This design was run with a modified .lib file in place of the original IHP SG13G2 PDK's. Gate delays, capacitances and power were changed (see the excerpt below), so these are not the results of the original IHP SG13G2. The PDK's .lef, .gds and wire RC files are unchanged.

===== src/rtl/dec_latch_n.sv =====
// Multi-channel active-low address decoder with per-channel address latch and
// an optional non-retriggerable one-shot strobe mode. All outputs are registered.
module dec_latch_n #(
  parameter int CHANNELS  = 2,
  parameter int SEL_W     = 2,
  parameter int PULSE_LEN = 4
) (
  input  logic                            clk,
  input  logic                            rst,
  input  logic [CHANNELS-1:0]             g_n,
  input  logic [CHANNELS-1:0]             le_n,
  input  logic [CHANNELS*SEL_W-1:0]       sel,
  input  logic [CHANNELS-1:0]             mode,
  output logic [CHANNELS*(2**SEL_W)-1:0]  y_n,
  output logic [CHANNELS-1:0]             busy
);

  localparam int NL = 2 ** SEL_W;
  localparam int CW = $clog2(PULSE_LEN + 1);
  localparam logic [CW-1:0] CNT_LOAD = CW'(PULSE_LEN);
  localparam logic [CW-1:0] CNT_ONE  = CW'(1);
  localparam logic [CW-1:0] CNT_ZERO = CW'(0);

  function automatic logic [NL-1:0] dec_n(input logic [SEL_W-1:0] a);
    logic [NL-1:0] v;
    v    = {NL{1'b1}};
    v[a] = 1'b0;
    return v;
  endfunction

  logic [CHANNELS-1:0][SEL_W-1:0] addr_q, addr_d;
  logic [CHANNELS-1:0][SEL_W-1:0] paddr_q, paddr_d;
  logic [CHANNELS-1:0][SEL_W-1:0] eff_s;
  logic [CHANNELS-1:0][CW-1:0]    cnt_q, cnt_d;
  logic [CHANNELS-1:0]            g_q, g_d;
  logic [CHANNELS-1:0]            busy_q, busy_d;
  logic [CHANNELS*NL-1:0]         y_n_q, y_n_d;

  // Next-state: address latch, enable history, pulse counter and decoded outputs.
  always_comb begin
    eff_s   = {(CHANNELS*SEL_W){1'b0}};
    addr_d  = addr_q;
    paddr_d = paddr_q;
    cnt_d   = cnt_q;
    g_d     = g_n;
    busy_d  = {CHANNELS{1'b0}};
    y_n_d   = {(CHANNELS*NL){1'b1}};
    for (int c = 0; c < CHANNELS; c++) begin
      if (le_n[c]) begin
        eff_s[c] = addr_q[c];
      end else begin
        eff_s[c] = sel[c*SEL_W +: SEL_W];
      end
      addr_d[c] = eff_s[c];
      if (mode[c]) begin
        // count_q==1 is the last low cycle, so a trigger there restarts with no gap
        if (cnt_q[c] > CNT_ONE) begin
          cnt_d[c]              = cnt_q[c] - CNT_ONE;
          busy_d[c]             = 1'b1;
          y_n_d[c*NL +: NL]     = dec_n(paddr_q[c]);
        end else if (g_q[c] && !g_n[c]) begin
          cnt_d[c]              = CNT_LOAD;
          paddr_d[c]            = eff_s[c];
          busy_d[c]             = 1'b1;
          y_n_d[c*NL +: NL]     = dec_n(eff_s[c]);
        end else begin
          cnt_d[c]              = CNT_ZERO;
          busy_d[c]             = 1'b0;
          y_n_d[c*NL +: NL]     = {NL{1'b1}};
        end
      end else begin
        cnt_d[c]  = CNT_ZERO;
        busy_d[c] = 1'b0;
        if (!g_n[c]) begin
          y_n_d[c*NL +: NL] = dec_n(eff_s[c]);
        end else begin
          y_n_d[c*NL +: NL] = {NL{1'b1}};
        end
      end
    end
  end

  // State and output registers with synchronous reset.
  always_ff @(posedge clk) begin
    if (rst) begin
      addr_q  <= {(CHANNELS*SEL_W){1'b0}};
      paddr_q <= {(CHANNELS*SEL_W){1'b0}};
      cnt_q   <= {(CHANNELS*CW){1'b0}};
      g_q     <= {CHANNELS{1'b1}};
      busy_q  <= {CHANNELS{1'b0}};
      y_n_q   <= {(CHANNELS*NL){1'b1}};
    end else begin
      addr_q  <= addr_d;
      paddr_q <= paddr_d;
      cnt_q   <= cnt_d;
      g_q     <= g_d;
      busy_q  <= busy_d;
      y_n_q   <= y_n_d;
    end
  end

  assign y_n  = y_n_q;
  assign busy = busy_q;

endmodule

===== config.mk =====
export PLATFORM = ihp-sg13g2
export DESIGN_NAME = dec_latch_n
export DESIGN_NICKNAME = d
export VERILOG_FILES = /design/src/rtl/dec_latch_n.sv
export SDC_FILE = /design/constraint.sdc
export NUM_CORES = 1
export LEC_CHECK = 0
export BUFFER_PORTS_ARGS = -buffer_cell sg13g2_buf_2
export CAP_MARGIN = 0
export CORE_MARGIN = 24
export CORE_UTILIZATION = 55
export DETAILED_ROUTE_END_ITERATION = 6
export LIB_FILES = /design/modified/sg13g2_stdcell_typ_1p20V_25C.lib
export PLACE_DENSITY = 0.82
export SYNTH_ARGS = -nofsm -noshare
export SYNTH_HDL_FRONTEND = slang
export SYNTH_SLANG_ARGS = --single-unit

===== constraint.sdc =====
create_clock -name clk -period 0.8 [get_ports clk]
set_input_delay 0.08 -clock clk [delete_from_list [all_inputs] [get_ports clk]]
set_output_delay 0.08 -clock clk [all_outputs]
set_load 0.05 [all_outputs]

===== ihp-sg13g2_excerpts/config.mk =====
# From ihp-sg13g2/config.mk (excerpt)
# A value set with ?= is a default, which the design's own settings replace.
export DONT_USE_CELLS += \
sg13g2_lgcp_1 \
sg13g2_sighold \
sg13g2_slgcp_1 \
sg13g2_dfrbp_2
export IO_PLACER_V ?= Metal2
export IO_PLACER_H ?= Metal3
export CORE_MARGIN ?= 17.5
export PLACE_DENSITY ?= 0.65
export MIN_ROUTING_LAYER    ?= Metal2
export MAX_ROUTING_LAYER    ?= Metal5

===== ihp-sg13g2_excerpts/tech.lef =====
# From ihp-sg13g2/lef/sg13g2_tech.lef (excerpt)
LAYER Metal1
  TYPE ROUTING ;
  DIRECTION HORIZONTAL ;
  PITCH 0.42 ;
  WIDTH 0.16 ;
END Metal1
LAYER Metal2
  TYPE ROUTING ;
  DIRECTION VERTICAL ;
  PITCH 0.48 ;
  WIDTH 0.20 ;
END Metal2
LAYER Metal3
  TYPE ROUTING ;
  DIRECTION HORIZONTAL ;
  PITCH 0.42 ;
  WIDTH 0.20 ;
END Metal3
LAYER Metal4
  TYPE ROUTING ;
  DIRECTION VERTICAL ;
  PITCH 0.48 ;
  WIDTH 0.20 ;
END Metal4
LAYER Metal5
  TYPE ROUTING ;
  DIRECTION HORIZONTAL ;
  PITCH 0.42 ;
  WIDTH 0.20 ;
END Metal5
# From ihp-sg13g2/lef/sg13g2_stdcell.lef (excerpt)
SITE CoreSite
  CLASS CORE ;
  SIZE 0.48 BY 3.78 ;
END CoreSite

===== ihp-sg13g2_excerpts/setRC.tcl =====
# From ihp-sg13g2/setRC.tcl (excerpt)
# Resistance in kohm and capacitance in pF, per um of wire. Final timing uses extracted values instead.
set_layer_rc -layer Metal2 -resistance 2.53519E-03 -capacitance 1.69121E-04
set_layer_rc -layer Metal3 -resistance 1.54329E-03 -capacitance 1.82832E-04
set_layer_rc -layer Metal4 -resistance 6.31424E-04 -capacitance 1.66454E-04
set_layer_rc -layer Metal5 -resistance 6.84051E-04 -capacitance 8.57431E-05
set_wire_rc -signal -resistance 2.07259E-03 -capacitance 1.73072E-04
set_wire_rc -clock -resistance 2.48603E-03 -capacitance 1.44812E-04

===== ihp-sg13g2_excerpts/modified/cells.lib =====
/* modified .lib: these are not the original PDK's values */
/* Excerpt of the modified library that the flow read. Cells: for some kinds of gate, the type with
   the most instances after synthesis of run 1. It also covers part of the worst setup path after
   synthesis of run 1. Delay tables are given for some arcs of that path, cut to the rows and
   columns near its slews and loads. Further tables are examples, with their first few index points
   only. Everything else is left out. */
/* /design/modified/sg13g2_stdcell_typ_1p20V_25C.lib (modified) */
library (sg13g2_stdcell_typ_1p20V_25C) {
  delay_model : table_lookup;
  capacitive_load_unit (1,pf);
  leakage_power_unit : "1pW";
  time_unit : "1ns";
  voltage_unit : "1V";
  input_threshold_pct_fall : 50;
  input_threshold_pct_rise : 50;
  nom_voltage : 1.2;
  output_threshold_pct_fall : 50;
  output_threshold_pct_rise : 50;
  slew_lower_threshold_pct_fall : 20;
  slew_lower_threshold_pct_rise : 20;
  slew_upper_threshold_pct_fall : 80;
  slew_upper_threshold_pct_rise : 80;
  power_lut_template (POWER_7x7ds1) {
    variable_1 : input_transition_time;
    variable_2 : total_output_net_capacitance;
  }
  lu_table_template (TIMING_DELAY_7x7ds1) {
    variable_1 : input_net_transition;
    variable_2 : total_output_net_capacitance;
  }
  power_lut_template (passive_POWER_7x1ds1) {
    variable_1 : input_transition_time;
  }
  cell (sg13g2_a21oi_1) {
    area : 9.072;
    cell_leakage_power : 91.5816;
    pin (Y) {
      direction : "output";
      function : "!((A1*A2)+B1)";
      timing () {
        related_pin : "A1";
        timing_sense : negative_unate;
        timing_type : combinational;
        cell_rise (TIMING_DELAY_7x7ds1) {
          index_1 ("0.0186, 0.0966");
          index_2 ("0.001, 0.0234, 0.039");
          values ( \
            "0.0286152, 0.109009, 0.163929", \
            "0.0443152, 0.128809, 0.183988" \
          );
        }
      }
    }
    pin (A1) {
      direction : "input";
      capacitance : 0.00274267;
    }
    pin (A2) {
      direction : "input";
      capacitance : 0.00277504;
    }
    pin (B1) {
      direction : "input";
      capacitance : 0.00261924;
    }
  }
  cell (sg13g2_and2_1) {
    area : 9.072;
    cell_leakage_power : 123.849;
    pin (X) {
      direction : "output";
      function : "(A*B)";
      timing () {
        related_pin : "B";
        timing_sense : positive_unate;
        timing_type : combinational;
        cell_fall (TIMING_DELAY_7x7ds1) {
          index_1 ("0.0186, 0.0966");
          index_2 ("0.001, 0.0234");
          values ( \
            "0.0614448, 0.117965", \
            "0.0973659, 0.155017" \
          );
        }
      }
    }
    pin (A) {
      direction : "input";
      capacitance : 0.00221203;
    }
    pin (B) {
      direction : "input";
      capacitance : 0.00220642;
    }
  }
  cell (sg13g2_buf_4) {
    area : 14.5152;
    cell_leakage_power : 249.642;
    pin (X) {
      direction : "output";
      function : "A";
      timing () {
        related_pin : "A";
        timing_sense : positive_unate;
        timing_type : combinational;
        cell_rise (TIMING_DELAY_7x7ds1) {
          index_1 ("0.0186, 0.0966, 0.174");
          index_2 ("0.001, 0.0936, 0.156");
          values ( \
            "0.0602333, 0.124501, 0.16192", \
            "0.0956777, 0.160951, 0.198175", \
            "0.120759, 0.188134, 0.225214" \
          );
        }
      }
    }
    pin (A) {
      direction : "input";
      capacitance : 0.00288768;
    }
  }
  cell (sg13g2_dfrbpq_1) {
    area : 48.9888;
    cell_leakage_power : 724.933;
    pin (Q) {
      direction : "output";
      function : "IQ";
      timing () {
        related_pin : "CLK";
        timing_sense : non_unate;
        timing_type : rising_edge;
        cell_fall (TIMING_DELAY_7x7ds1) {
          index_1 ("0.0186, 0.0966");
          index_2 ("0.001, 0.0234");
          values ( \
            "0.0941138, 0.127562", \
            "0.117055, 0.15058" \
          );
        }
      }
    }
    pin (CLK) {
      direction : "input";
      capacitance : 0.00282507;
      internal_power () {
        rise_power (passive_POWER_7x1ds1) {
          index_1 ("0.0186, 0.0966, 0.174");
          values ( \
            "0.0111573, 0.0107671, 0.0107938" \
          );
        }
      }
    }
    pin (D) {
      direction : "input";
      capacitance : 0.00144801;
    }
    pin (RESET_B) {
      direction : "input";
      capacitance : 0.00518839;
    }
    ff (IQ,IQN) {
      clear : "RESET_B'";
      clocked_on : "CLK";
      next_state : "D";
    }
  }
  cell (sg13g2_inv_1) {
    area : 5.4432;
    cell_leakage_power : 66.1534;
    pin (Y) {
      direction : "output";
      function : "!(A)";
      timing () {
        related_pin : "A";
        timing_sense : negative_unate;
        timing_type : combinational;
        cell_rise (TIMING_DELAY_7x7ds1) {
          index_1 ("0.0186, 0.0966, 0.174");
          index_2 ("0.001, 0.0234, 0.039");
          values ( \
            "0.0172743, 0.0713134, 0.107635", \
            "0.0334601, 0.106998, 0.144767", \
            "0.0415458, 0.135265, 0.177439" \
          );
        }
      }
    }
    pin (A) {
      direction : "input";
      capacitance : 0.00206456;
    }
  }
  cell (sg13g2_mux2_1) {
    area : 18.144;
    cell_leakage_power : 169.974;
    pin (X) {
      direction : "output";
      function : "(!S*A0)+(S*A1)";
      timing () {
        related_pin : "A0";
        timing_sense : positive_unate;
        timing_type : combinational;
        cell_rise (TIMING_DELAY_7x7ds1) {
          index_1 ("0.0186, 0.0966, 0.174");
          index_2 ("0.001, 0.0234, 0.039");
          values ( \
            "0.0451022, 0.0854183, 0.11076", \
            "0.0653764, 0.105882, 0.131279", \
            "0.0791729, 0.120189, 0.145667" \
          );
        }
      }
    }
    pin (A0) {
      direction : "input";
      capacitance : 0.00211322;
    }
    pin (A1) {
      direction : "input";
      capacitance : 0.0021923;
    }
    pin (S) {
      direction : "input";
      capacitance : 0.00383824;
    }
  }
  cell (sg13g2_nand2_1) {
    area : 7.2576;
    cell_leakage_power : 57.6844;
    pin (Y) {
      direction : "output";
      function : "!(A*B)";
    }
    pin (A) {
      direction : "input";
      capacitance : 0.00271277;
    }
    pin (B) {
      direction : "input";
      capacitance : 0.00279943;
    }
  }
  cell (sg13g2_nand3_1) {
    area : 9.072;
    pin (Y) {
      direction : "output";
      function : "!(A*B*C)";
      timing () {
        related_pin : "B";
        timing_sense : negative_unate;
        timing_type : combinational;
        cell_fall (TIMING_DELAY_7x7ds1) {
          index_1 ("0.0966, 0.174");
          index_2 ("0.001, 0.0234");
          values ( \
            "0.0570966, 0.160607", \
            "0.0694346, 0.18332" \
          );
        }
      }
    }
    pin (A) {
      direction : "input";
      capacitance : 0.00270698;
    }
    pin (B) {
      direction : "input";
      capacitance : 0.00282892;
    }
    pin (C) {
      direction : "input";
      capacitance : 0.00280042;
    }
  }
  cell (sg13g2_nor2_2) {
    area : 10.8864;
    pin (Y) {
      direction : "output";
      function : "!(A+B)";
      timing () {
        related_pin : "A";
        timing_sense : negative_unate;
        timing_type : combinational;
        cell_rise (TIMING_DELAY_7x7ds1) {
          index_1 ("0.0186, 0.0966");
          index_2 ("0.0234, 0.039");
          values ( \
            "0.0945207, 0.134888", \
            "0.121839, 0.162915" \
          );
        }
      }
    }
    pin (A) {
      direction : "input";
      capacitance : 0.00522299;
    }
    pin (B) {
      direction : "input";
      capacitance : 0.00504389;
    }
  }
  cell (sg13g2_nor3_1) {
    area : 9.072;
    cell_leakage_power : 143.577;
    pin (Y) {
      direction : "output";
      function : "!(A+B+C)";
      internal_power () {
        related_pin : "C";
        rise_power (POWER_7x7ds1) {
          index_1 ("0.0186, 0.0966, 0.174");
          index_2 ("0.001, 0.0234");
          values ( \
            "0.00370559, 0.0041132", \
            "0.00353719, 0.00384558", \
            "0.0036841, 0.00377602" \
          );
        }
      }
    }
    pin (A) {
      direction : "input";
      capacitance : 0.00270988;
    }
    pin (B) {
      direction : "input";
      capacitance : 0.00272003;
    }
    pin (C) {
      direction : "input";
      capacitance : 0.00260888;
    }
  }
  cell (sg13g2_o21ai_1) {
    area : 9.072;
    cell_leakage_power : 108.91;
    pin (Y) {
      direction : "output";
      function : "!((A1+A2)*B1)";
      timing () {
        related_pin : "A1";
        timing_sense : negative_unate;
        timing_type : combinational;
        cell_rise (TIMING_DELAY_7x7ds1) {
          index_1 ("0.0186, 0.0966, 0.174");
          index_2 ("0.001, 0.0234, 0.039");
          values ( \
            "0.0401049, 0.134176, 0.19859", \
            "0.057209, 0.153619, 0.218203", \
            "0.0683304, 0.170259, 0.235079" \
          );
        }
      }
      internal_power () {
        related_pin : "B1";
        rise_power (POWER_7x7ds1) {
          index_1 ("0.0186, 0.0966");
          index_2 ("0.001, 0.0234, 0.039");
          values ( \
            "0.00207137, 0.00269951, 0.00269018", \
            "0.00188378, 0.00241082, 0.00245849" \
          );
        }
      }
    }
    pin (A1) {
      direction : "input";
      capacitance : 0.00296696;
    }
    pin (A2) {
      direction : "input";
      capacitance : 0.00293973;
    }
    pin (B1) {
      direction : "input";
      capacitance : 0.00282447;
    }
  }
  cell (sg13g2_or2_1) {
    area : 9.072;
    cell_leakage_power : 97.6607;
    pin (X) {
      direction : "output";
      function : "(A+B)";
      timing () {
        related_pin : "A";
        timing_sense : positive_unate;
        timing_type : combinational;
        cell_rise (TIMING_DELAY_7x7ds1) {
          index_1 ("0.0186, 0.0966, 0.174");
          index_2 ("0.001, 0.0234");
          values ( \
            "0.0529847, 0.115001", \
            "0.0879186, 0.150426", \
            "0.110447, 0.173772" \
          );
        }
      }
    }
    pin (A) {
      direction : "input";
      capacitance : 0.00239469;
    }
    pin (B) {
      direction : "input";
      capacitance : 0.00222821;
    }
  }
  cell (sg13g2_tiehi) {
    area : 7.2576;
    cell_leakage_power : 46.4529;
    pin (L_HI) {
      direction : "output";
      function : "1";
    }
  }
}

Results with the modified .lib:
### The excerpt's cells in the synthesized netlist of run 1

Cells by type
* dfrbpq_1: count 26, area of all instances 1273.7 sq um
* nor3_1: count 18, area of all instances 163.3 sq um
* o21ai_1: count 18, area of all instances 163.3 sq um
* a21oi_1: count 10, area of all instances 90.7 sq um
* nand2_1: count 8, area of all instances 58.1 sq um
* inv_1: count 8, area of all instances 43.5 sq um
* and2_1: count 4, area of all instances 36.3 sq um
* nand3_1: count 4, area of all instances 36.3 sq um
* mux2_1: count 3, area of all instances 54.4 sq um
* nor2_2: count 2, area of all instances 21.8 sq um
* or2_1: count 2, area of all instances 18.1 sq um
* buf_4: count 1, area of all instances 14.5 sq um
* tiehi: count 1, area of all instances 7.3 sq um
* other types (9): count 22, area of all instances 230.4 sq um
* all cells: count 127, area of all instances 2211.8 sq um

### Worst setup path after synthesis of run 1, arc by arc

OpenSTA, ideal clock, no wires.

* kind: reg-to-reg
* launch clock arrival: 0.0000 ns

Arcs
* dfrbpq_1: timing arc CLK->Q, edges rise->fall, slew at the input 0.0000 ns, output load 0.0133 pF, arc delay 0.1070 ns, output arrival 0.1070 ns
* nor2_2: timing arc A->Y, edges fall->rise, slew at the input 0.0303 ns, output load 0.0245 pF, arc delay 0.1016 ns, output arrival 0.2086 ns
* nand3_1: timing arc B->Y, edges rise->fall, slew at the input 0.1050 ns, output load 0.0087 pF, arc delay 0.0945 ns, output arrival 0.3031 ns
* and2_1: timing arc B->X, edges fall->fall, slew at the input 0.0738 ns, output load 0.0052 pF, arc delay 0.0976 ns, output arrival 0.4006 ns
* nor3_2: timing arc B->Y, edges fall->rise, slew at the input 0.0288 ns, output load 0.0014 pF, arc delay 0.0622 ns, output arrival 0.4628 ns

* arrival: 0.4628 ns
* required time: 0.7251 ns
* setup slack: 0.2622 ns

Results with the modified .lib:
==> results of run 1 <==
-- per-layer routing --
metal   up-vias  wire [um]  GRT usage (%)
Metal5        -          0              0
Metal4        0        152              0
Metal3       32       1720           7.25
Metal2      457       1750           10.9
Metal1      539          -              -
-- synthesized netlist by cell type (all sizes together) --
master,instances,share of area (%)
a21o,2,1.1
tiehi,1,0.33
or2,2,0.82
nand3,4,1.6
o21ai,18,7.4
nand2,8,2.6
nand2b,2,0.82
nor2b,4,2.0
buf,1,0.66
mux2,4,3.4
nand3b,2,1.1
dfrbpq,26,58
nor3,20,8.9
a21oi,10,4.1
and2,4,1.6
nor2,10,3.6
inv,9,2.3
-- power groups by stage --
| stage | Combinational, mW | Clock [mW] | Sequential [mW] |
|---|---|---|---|
| floorplan | 0.130 | 0 | 1.82 |
| global placement | 0.204 | 0 | 1.80 |
| detailed placement | 0.214 | 0 | 1.80 |
| CTS | 0.215 | 0.483 | 1.77 |
| global route | 0.243 | 0.538 | 1.77 |
| finish | 0.218 | 0.467 | 1.77 |
-- path summary, 6_finish.rpt --
| path | from | to | slack, ns | depth (start not counted) |
|---|---|---|---|---|
| max | cnt_q[1]$_SDFF_PP0_ | y_n[2]$_SDFF_PP1_ | 0.13 | 5 |
| min | g_n[0] | g_q[0]$_SDFF_PP1_ | 0.07 | 2 |
| max reg2reg | cnt_q[1]$_SDFF_PP0_ | y_n[2]$_SDFF_PP1_ | 0.13 | 5 |
| min reg2reg | cnt_q[3]$_SDFF_PP0_ | cnt_q[3]$_SDFF_PP0_ | 0.19 | 1 |
-- state kept, by name (all words and copies together), names as in the netlist --
register and flops:
addr_q 4, g_q 2, y_n 8, busy 2
cnt_q 6, paddr_q 4
-- area by class of cell --
class | instances | area (sq um)
clock buffers | 7 | 74.4
fillers | 191 | 1170
inverters | 9 | 50.8
multi-input cells | 90 | 865
flip-flops and latches | 26 | 1270
tie cells | 26 | 189
repair buffers | 24 | 212
-- kinds of logic after synthesis --
kind of cell	synth area share (%)
mux	3.36
compound gates	12.6
other cells	0.328
flops	57.6
simple gates	23.1
buf+inv	2.95
-- worst reg2reg max path, stage by stage, from the launching register on --
cell and delay, ns:
sg13g2_dfrbpq_1 0.13, sg13g2_nor2_2 0.08, sg13g2_buf_1 0.12, sg13g2_a21oi_1 0.08
sg13g2_nor3_1 0.13, sg13g2_o21ai_1 0.05
==> metrics, run 1 <==
result of the run=finished, final reports clean; width of the chip=111 um; ratio of cells with drive above 1 in the final layout=19.8%; number of cells produced by synthesis=127; Final ANT Viol Nets=0; clock network latency to the later pin of the worst-skew pair=0.17 ns; number of H-tree levels=2; global-route wire length before repair=5.92 mm; worst hold path type=input port to flip-flop; clock root buffer=sg13g2_buf_2; Fmax achieved=1480 MHz; critical path's top delay family=simple AND/OR/NAND/NOR gates; number of buffers inserted by hold repair at cts=0; Static Leak=78.0 nW; clock tree from TritonCTS=built; fraction of the core area covered by cells at the end of the flow=69.6%; Starting Density=57.7%; number of max-cap violations=0; number of gates resized after CTS=0; overall die height=111 um; Tot GR Track Use=4.43%; sequential share of power=72.1%; number of buffers on the longest clock path=2; number of nets in the layout=194; total power=2.45 mW; number of CTS-inserted buffers=5; total setup violations reported at the end of the flow=0; sw power=0.402 mW; RSZ-0062 raised after global routing=false; critical path start-end classification=flip-flop to flip-flop; Total Routed Length=3.62 mm; via count of the first global-routing pass=1,016; row count=16; category of the worst setup path capture point=flip-flop; worst-path maximum fanout=5; final cell area excluding filler cells=2670 sq um; startpoint kind of the worst setup timing path=flip-flop; num tapcells=0; # IOs=22; RePlAce Congestion=0.508; worst slack at placement=0.167 ns; Post-DP HPWL=2.90 mm; crit path setup slack, layout=0.126 ns; final standard cell count with taps included and fillers excluded=182; number of detailed-route iterations in the first pass=4; number of synthesis warnings=1; flip-flop and latch count after synthesis=26; Max VDD drop=7.21 mV; total number of vias=1,028; remaining routing DRC violations=0; post-synthesis cell type count=22; Power Internal=2.05 mW; clk_skew=0.00863 ns; data required time of the critical path=0.90 ns; cell breakdown of the critical path=nor2_2, buf_1, a21oi_1, nor3_1, o21ai_1; remaining global-route overflow=0; number of buffers inserted to repair setup after CTS=0; placeable core region=3830 sq um; number of clock sinks=26; Mapped Avg Cell Area=17.4 sq um; Fin. Hold Viols=0; max incr delay on CP=0.13 ns; via density per instance=5.65; PD cells=921 nW/um^2; number of max-fanout violations in the final report=0; switching portion of total power=16.4%; instance area at placement=2590 sq um; antenna violations before repair=0; Post-Route Setup TNS=0 ns; arrival time at the worst endpoint=0.77 ns; post-synthesis instance area=2210 sq um; Port Buffers=21; sequential share of the synthesized area=57.6%; worst-path cell with the longest stage delay=sg13g2_dfrbpq_1; largest net degree at the start of global routing=9; clock-pin slew reported for the worst setup and hold paths after clock tree synthesis=0.07 ns; antenna diode count=0; Die Area=12,400 sq um; detail-routed net length per standard cell=19.9 um; pin slew with the least headroom to its limit=0.140 ns; Starting DRT DRC Count=117; final critical-path required period=0.674 ns; power share of the combinational group=8.9%; Final Max Tran Viols=0; worst hold slack=0.0662 ns; share of the cycle needed by the critical path after routing=84.3%; Layout area overhead=20.5%; number of cells in the design after placement=175; power share of the clock group=19.0%; most frequent cells in the layout=sg13g2_dfrbpq_1 (26), sg13g2_tiehi (26), sg13g2_buf_2 (26); Bufs and invs on worst path=1; tightest slew margin relative to the limit=94.4%
(Power assumes the default switching activity.)
==> inputs of run 2 (changes only) <==
--- a/config.mk
+++ b/config.mk
@@ -5,13 +5,14 @@
 export SDC_FILE = /design/constraint.sdc
 export NUM_CORES = 1
 export LEC_CHECK = 0
+export ABC_AREA = 1
 export BUFFER_PORTS_ARGS = -buffer_cell sg13g2_buf_2
 export CAP_MARGIN = 0
 export CORE_MARGIN = 24
-export CORE_UTILIZATION = 55
+export CORE_UTILIZATION = 56
 export DETAILED_ROUTE_END_ITERATION = 6
 export LIB_FILES = /design/modified/sg13g2_stdcell_typ_1p20V_25C.lib
-export PLACE_DENSITY = 0.82
+export PLACE_DENSITY = 0.83
 export SYNTH_ARGS = -nofsm -noshare
 export SYNTH_HDL_FRONTEND = slang
 export SYNTH_SLANG_ARGS = --single-unit
Results with the modified .lib:
==> metrics, run 2 <==
result of the run=finished, final reports clean; largest net degree at the start of global routing=9; worst-path cell with the longest stage delay=sg13g2_dfrbpq_1; number of gates resized after CTS=0; Fmax achieved=1910 MHz; data required time of the critical path=0.89 ns; number of flip-flops under the largest register name=8; placeable core region=3950 sq um; ratio of cells with drive above 1 in the final layout=14.5%; width of the chip=114 um; post-synthesis cell type count=13; area share of the leading cell type in the synthesized netlist=52.9%; number of clock sinks=26; depth of the most critical reg-to-reg path=6; detail-routed net length per standard cell=17.5 um; Max VDD drop=6.16 mV; total number of vias=1,117; critical path's top delay family=simple AND/OR/NAND/NOR gates; Metal3 routed wirelength=1.67 mm; number of max-fanout violations in the final report=0; Final ANT Viol Nets=0; number of CTS-inserted buffers=5; critical path start-end classification=flip-flop to flip-flop; global-route wire length before repair=6.18 mm; WHS Endpoint=busy[1]$_SDFF_PP0_; top area cells in the synthesized netlist=sg13g2_dfrbpq_1 (53%), sg13g2_nand2_1 (13%), sg13g2_a21oi_1 (8.3%), sg13g2_o21ai_1 (7.5%), sg13g2_inv_1 (6.8%); clock-pin slew reported for the worst setup and hold paths after clock tree synthesis=0.06 ns; most frequently used cell type in the post-synthesis netlist=sg13g2_nand2_1; via count of the first global-routing pass=1,089; RePlAce Congestion=0.479; final critical-path required period=0.524 ns; arrival time at the worst endpoint=0.62 ns; number of cells produced by synthesis=170; clock root buffer=sg13g2_buf_2; startpoint kind of the worst setup timing path=flip-flop; endpoint of the most critical register-to-register path=paddr_q[0]$_SDFFE_PP0P_; # IOs=22; most prevalent standard cell on the critical path=sg13g2_inv_1; Bufs and invs on worst path=2; number of synthesis warnings=1; number of detailed-route iterations in the first pass=4; largest area contributor in the synthesized netlist=sg13g2_dfrbpq_1; startpoint of the worst register-to-register path=g_q[0]$_SDFF_PP1_; category of the worst setup path capture point=flip-flop; antenna violations before repair=0; Post-DP HPWL=3.15 mm; Static Leak=76.0 nW; Die Area=12,900 sq um; Layout area overhead=16.3%; most frequent cells in the layout=sg13g2_nand2_1 (44), sg13g2_inv_1 (30), sg13g2_dfrbpq_1 (26), sg13g2_tiehi (26), sg13g2_buf_2 (26); antenna diode count=0; number of buffers on the longest clock path=2; Post-Route Setup TNS=0 ns; Starting Density=61.0%; remaining global-route overflow=0; number of buffers inserted to repair setup after CTS=0; row count=16; number of buffers inserted by hold repair at cts=0; remaining routing DRC violations=0; Metal2 wire length=2.12 mm; pin slew with the least headroom to its limit=0.143 ns; Metal4 WL post-DR=84 um; total setup violations reported at the end of the flow=0; via density per instance=5.05; Tot GR Track Use=4.35%; post-synthesis instance area=2410 sq um; sequential share of the synthesized area=52.9%; most common cell after layout, fill and taps aside=sg13g2_nand2_1; flip-flop and latch count after synthesis=26; number of max-cap violations=0; cell types with the highest counts after synthesis=sg13g2_nand2_1 (44), sg13g2_inv_1 (30), sg13g2_dfrbpq_1 (26); Worst Min Path Start=g_n[1]; clock tree from TritonCTS=built; number of cells on the worst hold path=4; overall die height=114 um; max incr delay on CP=0.11 ns; total power=2.53 mW; cell breakdown of the critical path=inv_1, nor2_1, nand3_1, inv_1, nand2_1, a21oi_1; Mapped Avg Cell Area=14.2 sq um; number of H-tree levels=2; Starting DRT DRC Count=41; PD cells=903 nW/um^2; final standard cell count with taps included and fillers excluded=221; number of nets in the layout=233; worst hold path type=input port to flip-flop; Top FF cell, synth=sg13g2_dfrbpq_1; Total Routed Length=3.87 mm; num tapcells=0; clock network latency to the later pin of the worst-skew pair=0.16 ns; RSZ-0062 raised after global routing=false; Worst R2R Setup Slack=0.28 ns; tightest slew margin relative to the limit=94.3%; clk_skew=0.00898 ns; share of the cycle needed by the critical path after routing=65.5%; Fin. Hold Viols=0; Final Max Tran Viols=0; number of cells in the design after placement=214; Port Buffers=21; worst-path maximum fanout=3
-- run 2: worst max path at each step --
stage | startpoint | to | slack [ns] | cells after the start
floorplan | le_n[0] | y_n[3]$_SDFF_PP1_ | 0.37 | 5
global placement | g_n[1] | paddr_q[2]$_SDFFE_PP0P_ | 0.28 | 6
detailed placement | le_n[0] | y_n[1]$_SDFF_PP1_ | 0.28 | 5
CTS | g_q[0]$_SDFF_PP1_ | paddr_q[0]$_SDFFE_PP0P_ | 0.28 | 6
global route | g_q[0]$_SDFF_PP1_ | paddr_q[0]$_SDFFE_PP0P_ | 0.23 | 6
finish | g_q[0]$_SDFF_PP1_ | paddr_q[0]$_SDFFE_PP0P_ | 0.28 | 6
-- run 2: power by group --
group,switching (mW),internal [mW]
sequential,0.0143,1.79
combinational,0.178,0.0828
clock,0.256,0.211
-- run 2: cell families after synthesis --
logic type             count (synthesis)  synth area share (%)
AOI/OAI and AO/OA                     42                  15.8
buffers and inverters                 33                  9.34
DFF                                   26                  52.9
other                                  1                 0.301
and+or+nand+nor                       68                  21.7
-- run 2: metal layers --
metal | share of wire, % | vias up | track usage [%]
Metal4 | 2.2 | 0 | 0
Metal3 | 43 | 18 | 6.92
Metal1 | - | 626 | -
Metal2 | 55 | 473 | 11.0
Metal5 | 0 | - | 0
-- run 2: area by class of cell --
type	count	area [sq um]
clock buffers	7	74.4
multi-input cells	110	904
fillers	192	1150
tie cells	26	189
inverters	30	163
flip-flops and latches	26	1270
repair buffers	22	198
-- run 2: metrics by stage --
step                      setup slack, ns  hold slack, ns  util [%]  cell area (sq um)
after detailed placement            0.283           0.158      69.1               2730
final                               0.276          0.0905      71.0               2800
after global routing                0.227          0.0752      71.0               2800
after global placement              0.278           0.156      69.1               2730
after floorplan                     0.372           0.149         -               2590
after CTS                           0.281          0.0840      71.0               2800
-- run 2: worst reg2reg max path: stages, from the launching register on --
cell and delay [ns]:
sg13g2_dfrbpq_1 0.11, sg13g2_inv_1 0.02, sg13g2_nor2_1 0.09, sg13g2_nand3_1 0.09
sg13g2_inv_1 0.05, sg13g2_nand2_1 0.04, sg13g2_a21oi_1 0.05
